**config.mk**
```make
export PLATFORM = ihp-sg13g2
export DESIGN_NAME = recip_arbiter
export DESIGN_NICKNAME = d
export VERILOG_FILES = /design/src/rtl/recip_arbiter.sv
export SDC_FILE = /design/constraint.sdc
export NUM_CORES = 1
export LEC_CHECK = 0
export BUFFER_PORTS_ARGS = -buffer_cell sg13g2_buf_2
export CAP_MARGIN = 20
export CORE_UTILIZATION = 49
export DETAILED_ROUTE_END_ITERATION = 16
export PLACE_DENSITY = 0.83
export SLEW_MARGIN = 20
export SYNTH_ARGS = -nofsm -noshare
export SYNTH_HDL_FRONTEND = slang
export SYNTH_SLANG_ARGS = --single-unit
export TNS_END_PERCENT = 30
```
**constraint.sdc**
```tcl
create_clock -name clk -period 1.45 [get_ports clk]
set_input_delay 0.145 -clock clk [delete_from_list [all_inputs] [get_ports clk]]
set_output_delay 0.145 -clock clk [all_outputs]
set_load 0.005 [all_outputs]
```
**src/rtl/recip_arbiter.sv**
```systemverilog
// Round-robin arbiter sharing one combinational reciprocal unit among NREQ requesters.
// Optional RECIP_ARB_STATS_EN macro enables the saturating stat_ops/stat_sats counters.
module recip_arbiter #(
    parameter int NREQ   = 4,
    parameter int WIDTH  = 24,
    parameter int SETTLE = 1,
    parameter int IDW    = 2
) (
    input  logic                  clk,
    input  logic                  rst_n,
    input  logic [NREQ-1:0]       req_valid,
    output logic [NREQ-1:0]       req_ready,
    input  logic [NREQ*WIDTH-1:0] req_data,
    input  logic [NREQ-1:0]       req_abs,
    output logic [WIDTH-1:0]      rcp_data,
    output logic                  rcp_abs,
    input  logic [WIDTH-1:0]      rcp_result,
    input  logic                  rcp_sat,
    output logic                  rsp_valid,
    input  logic                  rsp_ready,
    output logic [IDW-1:0]        rsp_id,
    output logic [WIDTH-1:0]      rsp_data,
    output logic                  rsp_sat,
    output logic [15:0]           stat_ops,
    output logic [15:0]           stat_sats
);

    typedef enum logic [1:0] {IDLE, CALC, RESP} state_t;

    state_t         state, state_nx;
    logic [IDW-1:0] last, grant, id, cand;
    logic [IDW:0]   sum;
    logic           found;
    logic [3:0]     cnt;

    // Search starts just after the last grant, wrapping modulo NREQ.
    always_comb begin
        grant = '0;
        found = 1'b0;
        sum   = '0;
        cand  = '0;
        for (int k = 1; k <= NREQ; k++) begin
            sum = {1'b0, last} + (IDW+1)'(k);
            if (sum >= (IDW+1)'(NREQ))
                sum = sum - (IDW+1)'(NREQ);
            cand = sum[IDW-1:0];
            if (!found && req_valid[cand]) begin
                grant = cand;
                found = 1'b1;
            end
        end
    end

    always_comb begin
        req_ready = '0;
        if (state == IDLE && found)
            req_ready[grant] = 1'b1;
    end

    always_comb begin
        state_nx = state;
        case (state)
            IDLE:    if (found) state_nx = CALC;
            CALC:    if (cnt == 4'd0) state_nx = RESP;
            RESP:    if (rsp_ready) state_nx = IDLE;
            default: state_nx = IDLE;
        endcase
    end

    always_ff @(posedge clk or negedge rst_n) begin
        if (!rst_n) state <= IDLE;
        else        state <= state_nx;
    end

    always_ff @(posedge clk or negedge rst_n) begin
        if (!rst_n) begin
            rcp_data  <= '0;
            rcp_abs   <= 1'b0;
            id        <= '0;
            last      <= IDW'(NREQ-1);
            cnt       <= '0;
            rsp_valid <= 1'b0;
            rsp_id    <= '0;
            rsp_data  <= '0;
            rsp_sat   <= 1'b0;
        end else begin
            case (state)
                IDLE: if (found) begin
                    rcp_data <= req_data[grant*WIDTH +: WIDTH];
                    rcp_abs  <= req_abs[grant];
                    id       <= grant;
                    last     <= grant;
                    cnt      <= 4'(SETTLE-1);
                end
                CALC: if (cnt != 4'd0) begin
                    cnt <= cnt - 4'd1;
                end else begin
                    // Operand has been stable for SETTLE edges; the result is now valid.
                    rsp_data  <= rcp_result;
                    rsp_sat   <= rcp_sat;
                    rsp_id    <= id;
                    rsp_valid <= 1'b1;
                end
                RESP: if (rsp_ready) rsp_valid <= 1'b0;
                default: ;
            endcase
        end
    end

`ifdef RECIP_ARB_STATS_EN
    always_ff @(posedge clk or negedge rst_n) begin
        if (!rst_n) begin
            stat_ops  <= '0;
            stat_sats <= '0;
        end else if (rsp_valid && rsp_ready) begin
            if (stat_ops != 16'hFFFF)
                stat_ops <= stat_ops + 16'd1;
            if (rsp_sat && stat_sats != 16'hFFFF)
                stat_sats <= stat_sats + 16'd1;
        end
    end
`else
    assign stat_ops  = '0;
    assign stat_sats = '0;
`endif

endmodule
```
Word-level counts from Yosys, hierarchy flattened. Cells that the tools add are included.

Reduce and logical (&&, ||, !) cells: 18. $lt $le $gt $ge: 10. Shift-type cells: 1. Add/sub/neg operators: 9. $mul: 1. Muxes and demuxes: 35. Equality and inequality tests: 7. Bitwise logic cells: 1.

Operators by type and width (number): 96-bit by 8-bit variable part select with 24-bit output (1); 2-bit 2-to-1 mux (11); 2-bit by 3-bit less-than comparator with 1-bit output (second input constant) (5); 3-bit >= comparator (second input constant) (4); 1-bit 2-to-1 mux (12); 4-bit 2-to-1 mux (3); 1-bit binary-select mux with 2-bit select (5); 2-bit inequality test (second input constant) (5); 3-bit AND reduction (3); 4-bit one-hot mux with 2 select lines (1); 2-bit by 1-bit subtractor with 2-bit output (second input constant) (4); 2-bit by 2-bit adder with 3-bit output (second input constant) (2); 2-bit one-hot mux with 3 select lines (1); 1-bit logical AND (5); 4-bit logical NOT (1); 2-bit by 2-bit multiplier with 4-bit output (second input constant) (1); 2-bit AND reduction (2); 2-bit nonzero test (2); 4-bit nonzero test (1); 4-bit by 1-bit subtractor with 4-bit output (second input constant) (1); 2-bit by 1-bit adder with 3-bit output (second input constant) (1); 2-bit by 3-bit adder with 3-bit output (second input constant) (1); 1-bit logical NOT (3); 1-bit demux with 2-bit select (1); 6 further kinds (6).

Input port bits: 132. Register bits: 63. Word-level logic and storage cells: 92. Output and inout port bits: 89.

Depth between registers and ports, before layout. Gate-level depths: netlist of the first run.

Depth in word-level cells: 20. Gate-level depth with buffers: 8. Depth with buffers taken out: 5.

Worst setup path before layout of the first run. Ideal clock, no wire load.

Path type: reg-to-reg. Start point: reg last[1]. End point: reg rcp_data[16]. Path buffers: 3. Data arrival time: 0.999 ns. Setup slack: 0.332 ns. Setup time: 0.119 ns. Period minus slack after synthesis: 1.118 ns. Data required time: 1.331 ns. Cell stages (with the launch flop): 9. Cells stage by stage: dfrbpq_1 -> buf_8 -> mux2_1 -> a22oi_1 -> o21ai_1 -> buf_8 -> buf_16 -> mux2_1 -> a21o_1.

Longest elaborated chain between the ends: 17. Elaborated cells between the ends (all ways): 41. Classes of those cells: add/sub: 8; mul: 1; order compare: 4; shift: 1; mux: 20; reduce/logical: 7.

Ends and longest elaborated chain: start: declaration (line 31) `logic [IDW-1:0] last, grant, id, cand;`; start signal: assignment (line 80) `last <= IDW'(NREQ-1);`; start signal: assignment (line 92) `last <= grant;`; 2-bit by 1-bit adder with 3-bit output (line 43) `sum = {1'b0, last} + (IDW+1)'(k);`; 3-bit >= comparator or 2-bit by 1-bit subtractor with 2-bit output (tied branches) (line 44, 45); 2-bit 2-to-1 mux (line 44) `if (sum >= (IDW+1)'(NREQ))`; 1-bit binary-select mux with 2-bit select (line 47) `if (!found && req_valid[cand]) begin`; 1-bit 2-to-1 mux (not written as such) (line 47); 1-bit 2-to-1 mux (line 47); 1-bit logical NOT (line 47); 1-bit logical AND (line 47); 1-bit 2-to-1 mux (line 47); 1-bit logical NOT (line 47); 1-bit logical AND (line 47); 1-bit 2-to-1 mux (line 47); 1-bit logical NOT (line 47); 1-bit logical AND (line 47); 2-bit 2-to-1 mux (line 47); 2-bit by 2-bit multiplier with 4-bit output (line 89) `rcp_data <= req_data[grant*WIDTH +: WIDTH];`; 96-bit by 8-bit variable part select with 24-bit output (line 89); end signal: assignment (line 89); end: declaration (line 15) `output logic [WIDTH-1:0] rcp_data,`.

Several ways; a longest one is shown, not always the timed one. The select of a mux whose other input is x is not followed. A chain may end at the register's enable or synchronous reset.

Worst setup path after layout of the first run.
Start point: reg last[1]. End point: out req_ready[2].

Longest elaborated chain between the ends: 20. Elaborated cells between the ends (all ways): 45. Classes of those cells: add/sub: 8; order compare: 6; mux: 23; reduce/logical: 8.

Ends and longest elaborated chain: 2-bit by 1-bit adder with 3-bit output (line 43); 3-bit >= comparator or 2-bit by 1-bit subtractor with 2-bit output (tied branches) (line 44, 45); 2-bit 2-to-1 mux (line 44); 1-bit binary-select mux with 2-bit select (line 47); 1-bit 2-to-1 mux (not written as such) (line 47); 1-bit 2-to-1 mux (line 47); 1-bit logical NOT (line 47); 1-bit logical AND (line 47); (+4 left out); 1-bit logical NOT (line 47); 1-bit logical AND (line 47); 2-bit 2-to-1 mux (line 47); 2-bit by 3-bit less-than comparator with 1-bit output (not written as such) or 2-bit by 1-bit >= comparator with 1-bit output (tied branches) (line 57) `req_ready[grant] = 1'b1;`; 1-bit logical AND (not written as such) (line 57); 1-bit 2-to-1 mux (not written as such) (line 57); 1-bit demux with 2-bit select (line 57); 4-bit 2-to-1 mux (*) (line 56) `if (state == IDLE && found)`; end: declaration (line 12) `output logic [NREQ-1:0] req_ready,`.

Mark *: on every way between the ends. The rest lies on a longest branch, timed or not. The select of a mux whose other input is x is not followed.

==> results of run 1 <==
## worst reg2reg max path: cells and delay by family (launching register included)
kind	cells	stage delay [ns]
simple gates	2	0.25
compound gates	3	0.24
buf+inv	4	0.52
flops	1	0.21
## sequential cells by signal, indices dropped and copies added (netlist names)
| signal | cells |
|---|---|
| id | 2 |
| rsp_valid | 1 |
| cnt | 4 |
| rcp_abs | 1 |
| rsp_id | 2 |
| rcp_data | 24 |
| last | 2 |
| rsp_sat | 1 |
| state | 2 |
| rsp_data | 24 |
## metrics by stage
step	cells	power, uW	util	cell area [um2]	setup slack [ns]
finish	730	8650	0.662	9840	0.0148
global placement	695	7030	0.615	9140	0.140
floorplan	517	6050	-	7700	0.332
global route	730	9140	0.662	9840	-0.0591
CTS	716	8570	0.646	9610	0.0187
detailed placement	695	7170	0.615	9140	0.0947
## cell usage in the layout (no fill, tap or decap), drive strengths merged
cell | netlist | routed
inv | 6 | 7
and2 | 24 | 24
nand2b | 26 | 26
a21o | 26 | 26
nand2 | 22 | 22
dfrbpq | 63 | 63
tielo | 1 | 32
a221oi | 11 | 11
buf | 74 | 274
dlygate4sd3 | 0 | 12
or2 | 11 | 11
a21oi | 50 | 50
nor4 | 1 | 1
nor3 | 8 | 8
nand3 | 2 | 2
o21ai | 44 | 44
nor2b | 5 | 5
nor2 | 43 | 43
a22oi | 16 | 16
and3 | 15 | 15
mux2 | 38 | 38
## path summary, 6_finish.rpt
check / from / cells after the start / end / slack, ns
setup / recovery: last[1]$_DFFE_PN1P_ / 6 / req_ready[2] / 0.01
min in group asynchronous: rst_n / 1 / rcp_data[8]$_DFFE_PN0P_ / 0.05
hold reg to reg: id[0]$_DFFE_PN0P_ / 2 / id[0]$_DFFE_PN0P_ / 0.31
max in group asynchronous: rst_n / 3 / rsp_data[3]$_DFFE_PN0P_ / 0.92
setup reg to reg: last[1]$_DFFE_PN1P_ / 9 / rcp_data[19]$_DFFE_PN0P_ / 0.11
hold / removal: rcp_result[17] / 2 / rsp_data[17]$_DFFE_PN0P_ / 0.02
## layer usage
metal | vias to the layer above | share of wire | track usage
Metal5 | - | 0 | 0
Metal4 | 0 | 0.043 | 0.00214
Metal3 | 163 | 0.44 | 0.165
Metal2 | 1997 | 0.52 | 0.276
Metal1 | 2160 | - | -
## where the power goes
part | internal [uW] | switching [uW]
sequential | 3480 | 291
clock | 830 | 484
combinational | 1800 | 1760
## timing repair
action                                  in CTS  in global routing
cloned                                       0                  0
setup buffers                                2                  3
gates resized for setup                      8                  8
pin swaps                                    0                  2
hold buffers                                 1                 11
endpoints found under the setup margin       3                 20
hold endpoints to repair                     1                 11
## cell type report
cell class | instances | area [um2]
flip-flops and latches | 63 | 3090
clock buffers | 17 | 392
inverters | 6 | 34.5
multi-input cells | 342 | 3600
repair buffers | 269 | 2490
tie cells | 32 | 232
fillers | 739 | 5020
clock inverters | 1 | 5.44
## kinds of logic (layout without fill, tap and decap cells)
family / after synthesis / after routing
other cells: 1 / 32
compound gates: 147 / 147
simple gates: 157 / 157
buf+inv: 80 / 293
mux: 38 / 38
flops: 63 / 63
==> results_dict.tcl, run 1 <==
set metrics [dict create \
    viasPerCell 5.92 \
    setup_viol 0 \
    clock-sinks 63 \
    netlist_instances 486 \
    core_um2 14900 \
    cts_max_level 4 \
    yosysSeqAreaShare 0.413 \
    synthFlopType "dfrbpq_1" \
    drv_fanout 1 \
    die_h_um 159 \
    die_w_um 159 \
    cts_root_buffer "buf_4" \
    crit_fanout 6 \
    max_stage_delay_ns 0.22 \
    arrival_ns 1.29 \
    nWellTaps 0 \
    maxCapViolations 0 \
    synth_common_cells "dfrbpq_1 (63), a21oi_1 (49), o21ai_1 (44), nor2_1 (43), buf_1 (39)" \
    grt_start_max_net_pins 17 \
    syn_avg_cell_area_um2 15.4 \
    muxShareOfSynthArea 0.0922 \
    ir_drop_mv 13.4 \
    yosys-top-cells-area "dfrbpq_1 (41%), mux2_1 (9.2%), a21oi_1 (5.9%)" \
    violations "fanout limit" \
    layout-drive-gt1-share 0.319 \
    p_per_area_nw_per_um2 879 \
    rsz0062_at_grt "true" \
    synth_cell_types 27 \
    yosysMostFrequentCell "dfrbpq_1" \
    path_cells "mux2_1, a22oi_1, o21ai_1, buf_4, nor2_1, buf_2" \
    grt_pass1_wl_mm 30.9 \
    yosysWarningCount 1 \
    tns_ns 0 \
    clock_path_buffers 2 \
    setup.worst_path.start_class "flip-flop" \
    clkTransAtPathRegs_ns 0.03 \
    synth_top_area_frac 0.413 \
    synth_comb_area_leader "compound AO/OA/AOI/OAI gates" \
    final_max_slew_viol_count 0 \
    wire_per_inst_um 28.6 \
    track_usage 0.107 \
    final.setup_skew_ns 0.00234 \
    route.detailed.drc 0 \
    port_buffers 188 \
    wl_metal2_mm 10.9 \
    synth_top_area_cell "dfrbpq_1" \
    antenna_left 0 \
    status "complete, but fails checks" \
    syn_area_um2 7480 \
    path_class "flip-flop to output port" \
    post-route-period-util 0.990 \
    dp_hpwl_mm 16.9 \
    max_freq_mhz 697 \
    num_rows 32 \
    grt_pass1_vias 4393 \
    place.gp.congestion 0.596 \
    slowest_stage "dfrbpq_2" \
    required_ns 1.31 \
    start_util 0.503 \
    path_buf_inv 2 \
    timing.hold.ws_ns 0.0189 \
    hold_path.class "primary input to flip-flop" \
    cts_tree "built" \
    total_leakage_power_uw 0.385 \
    antenna_found_initial 0 \
    n_antenna_cell 0 \
    area_growth_pct 31.6 \
    synthXorXnorAreaFrac 0 \
    synthSimpleGateAreaFrac 0.183 \
    relSlewSlack 0.885 \
    wl_mm 20.9 \
    fin_crit_ns 1.44 \
    clock_latency_ns 0.32 \
    drt-initial-drc-count 369 \
    crit_family "compound AO/OA/AOI/OAI gates" \
    wl_metal3_mm 9.10 \
    finalNetCount 863 \
    ioPinCount 221 \
    synth_compound_area_frac 0.204 \
    worstMarginPinSlew_ns 0.289 \
    routed-wl-metal4_um 908 \
    dieArea_um2 25100 \
    cts_buffers 17 \
    cp-end-kind "output port" \
    hold_violations 0 \
    vias 4320 \
    ys_ff_latch 63 \
    gr-total-overflow 0 \
    firstDrtPassIters 4 \
]
Note: power is estimated with default switching activity, not from simulation.
==> run 2, diff against run 1 <==
CORE_ASPECT_RATIO = 1.75   (was not set)
==> run 2 against run 1 <==
Net effect:
- the run still ends with fanout limit unresolved
- register-to-register slack better by 0.09 ns
- cell count down 1.4%
- sequential power about the same
==> results_dict.tcl, run 2 (synthesis results as in run 1) <==
set metrics [dict create \
    status "complete, but fails checks" \
    violations "fanout limit" \
    gr-total-overflow 0 \
    antenna_found_initial 0 \
    grt_pass1_vias 4131 \
    dieArea_um2 25500 \
    path_cells "mux2_1, a22oi_1, o21ai_1, buf_2, nor3_1, buf_2" \
    ir_drop_mv 6.19 \
    worst_path_most_repeated_cell "buf_2" \
    num-fill-cells 737 \
    setup_viol 0 \
    reg2reg_setup_slack_ns 0.20 \
    slowest_stage "dfrbpq_2" \
    core_um2 14800 \
    port_buffers 188 \
    num_rows 42 \
    crit_path_end "req_ready[0]" \
    wire_per_inst_um 28.5 \
    firstDrtPassIters 5 \
    rsz0062_at_grt "true" \
    setup.worst_path.start_class "flip-flop" \
    timing.hold.ws_ns 0.0492 \
    total_leakage_power_uw 0.372 \
    crit_fanout 5 \
    die_h_um 198 \
    clkTransAtPathRegs_ns 0.03 \
    dp_hpwl_mm 16.8 \
    post-route-period-util 0.952 \
    final_common_cell "buf_2" \
    p_per_area_nw_per_um2 956 \
    start_util 0.506 \
    ioPinCount 221 \
    cp-startpoint "last[1]$_DFFE_PN1P_" \
    drv_fanout 1 \
    grt_pass1_wl_mm 29.5 \
    viasPerCell 5.94 \
    clock_latency_ns 0.29 \
    final_cell_mix "buf_2 (200), dfrbpq_1 (61), buf_1 (52), a21oi_1 (48), o21ai_1 (44)" \
    clock_path_buffers 2 \
    route.detailed.drc 0 \
    place_area_um2 9160 \
    arrival_ns 1.24 \
    cts_buffers 17 \
    nWellTaps 0 \
    cts_root_buffer "buf_8" \
    max_freq_mhz 724 \
    path_class "flip-flop to output port" \
    antenna_left 0 \
    cts_tree "built" \
    area_growth_pct 34.6 \
    n_antenna_cell 0 \
    layout-drive-gt1-share 0.326 \
    worstMarginPinSlew_ns 0.323 \
    die_w_um 128 \
    power_uw 9620 \
    wl_mm 20.5 \
    hold_path.class "primary input to flip-flop" \
    track_usage 0.107 \
    design_area_um2 10100 \
    rr_startpoint "cnt[0]$_DFFE_PN0P_" \
    fin_crit_ns 1.38 \
    drt-initial-drc-count 340 \
    clock-sinks 63 \
    hold_violations 0 \
    cts_max_level 4 \
    final_max_slew_viol_count 0 \
    cp-end-kind "output port" \
    final.setup_skew_ns 0.00375 \
    reg_top3 "rcp_data (24), rsp_data (24), cnt (4)" \
    maxCapViolations 0 \
    place.gp.congestion 0.616 \
    timing.rr.end "rsp_data[16]$_DFFE_PN0P_" \
    vias 4278 \
    finalNetCount 853 \
    tns_ns 0 \
    max_stage_delay_ns 0.21 \
    grt_start_max_net_pins 17 \
    relSlewSlack 0.871 \
    worstRegToRegCells 5 \
    required_ns 1.31 \
]
run 2: changes by cell type in the layout (fill, tap and decap cells not counted), sizes merged:
cell	delta
buf	+1
dlygate4sd3	-11
run 2: how the worst min path moves through the flow:
| stage | start | endpoint | slack [ns] | depth (start not counted) |
|---|---|---|---|---|
| floorplan | rsp_ready | state[1]$_DFFE_PN0P_ | 0.23 | 1 |
| global placement | rsp_id[1]$_DFFE_PN0P_ | rsp_id[1]$_DFFE_PN0P_ | 0.28 | 2 |
| detailed placement | rsp_id[1]$_DFFE_PN0P_ | rsp_id[1]$_DFFE_PN0P_ | 0.29 | 2 |
| CTS | rcp_result[23] | rsp_data[23]$_DFFE_PN0P_ | 0.03 | 2 |
| global route | rcp_sat | rsp_sat$_DFFE_PN0P_ | 0.02 | 2 |
| finish | rcp_sat | rsp_sat$_DFFE_PN0P_ | 0.05 | 2 |
run 2: area by class of cell:
class	instances	area (um2)	share of cell area
clock buffers	17	749	0.0745
tie cells	32	232	0.0231
repair buffers	259	2340	0.233
flip-flops and latches	63	3090	0.307
inverters	6	34.5	0.00343
multi-input cells	342	3610	0.358
clock inverters	1	5.44	0.000541
run 2: what timing repair did:
action | 4_1_cts | 5_1_grt
hold endpoints to repair | 1 | 0
setup buffers | 1 | 7
gates resized for setup | 7 | 8
pin swaps | 1 | 2
hold buffers | 1 | 0
setup endpoints to repair | 4 | 4
run 2: routing by layer:
layer | vias to the layer above | part of all wire | track usage | wire [um]
Metal1 | 2143 | - | - | -
Metal2 | 1953 | 0.56 | 0.296 | 11400
Metal3 | 180 | 0.38 | 0.138 | 7840
Metal4 | 2 | 0.062 | 0.00949 | 1270
Metal5 | - | 0.00019 | 0 | 4
run 2: through the flow:
step | setup WS (ns) | cells | util
final | 0.0689 | 720 | 0.681
after global routing | -0.0207 | 720 | 0.681
after CTS | 0.00306 | 713 | 0.673
after detailed placement | 0.0900 | 693 | 0.619
after global placement | 0.135 | 693 | 0.619
after floorplan | 0.332 | 517 | -
run 2: report_power, final:
group / switching (uW) / internal, uW / total (uW)
combinational: 1730 / 1830 / 3560
sequential: 301 / 3480 / 3780
clock: 622 / 1650 / 2270
run 2: worst max-delay path, delay by kind of cell (launching register included):
family / cells / cell delay (ns)
mux: 1 / 0.18
simple gates: 1 / 0.10
flops: 1 / 0.21
compound gates: 2 / 0.22
buf+inv: 2 / 0.23
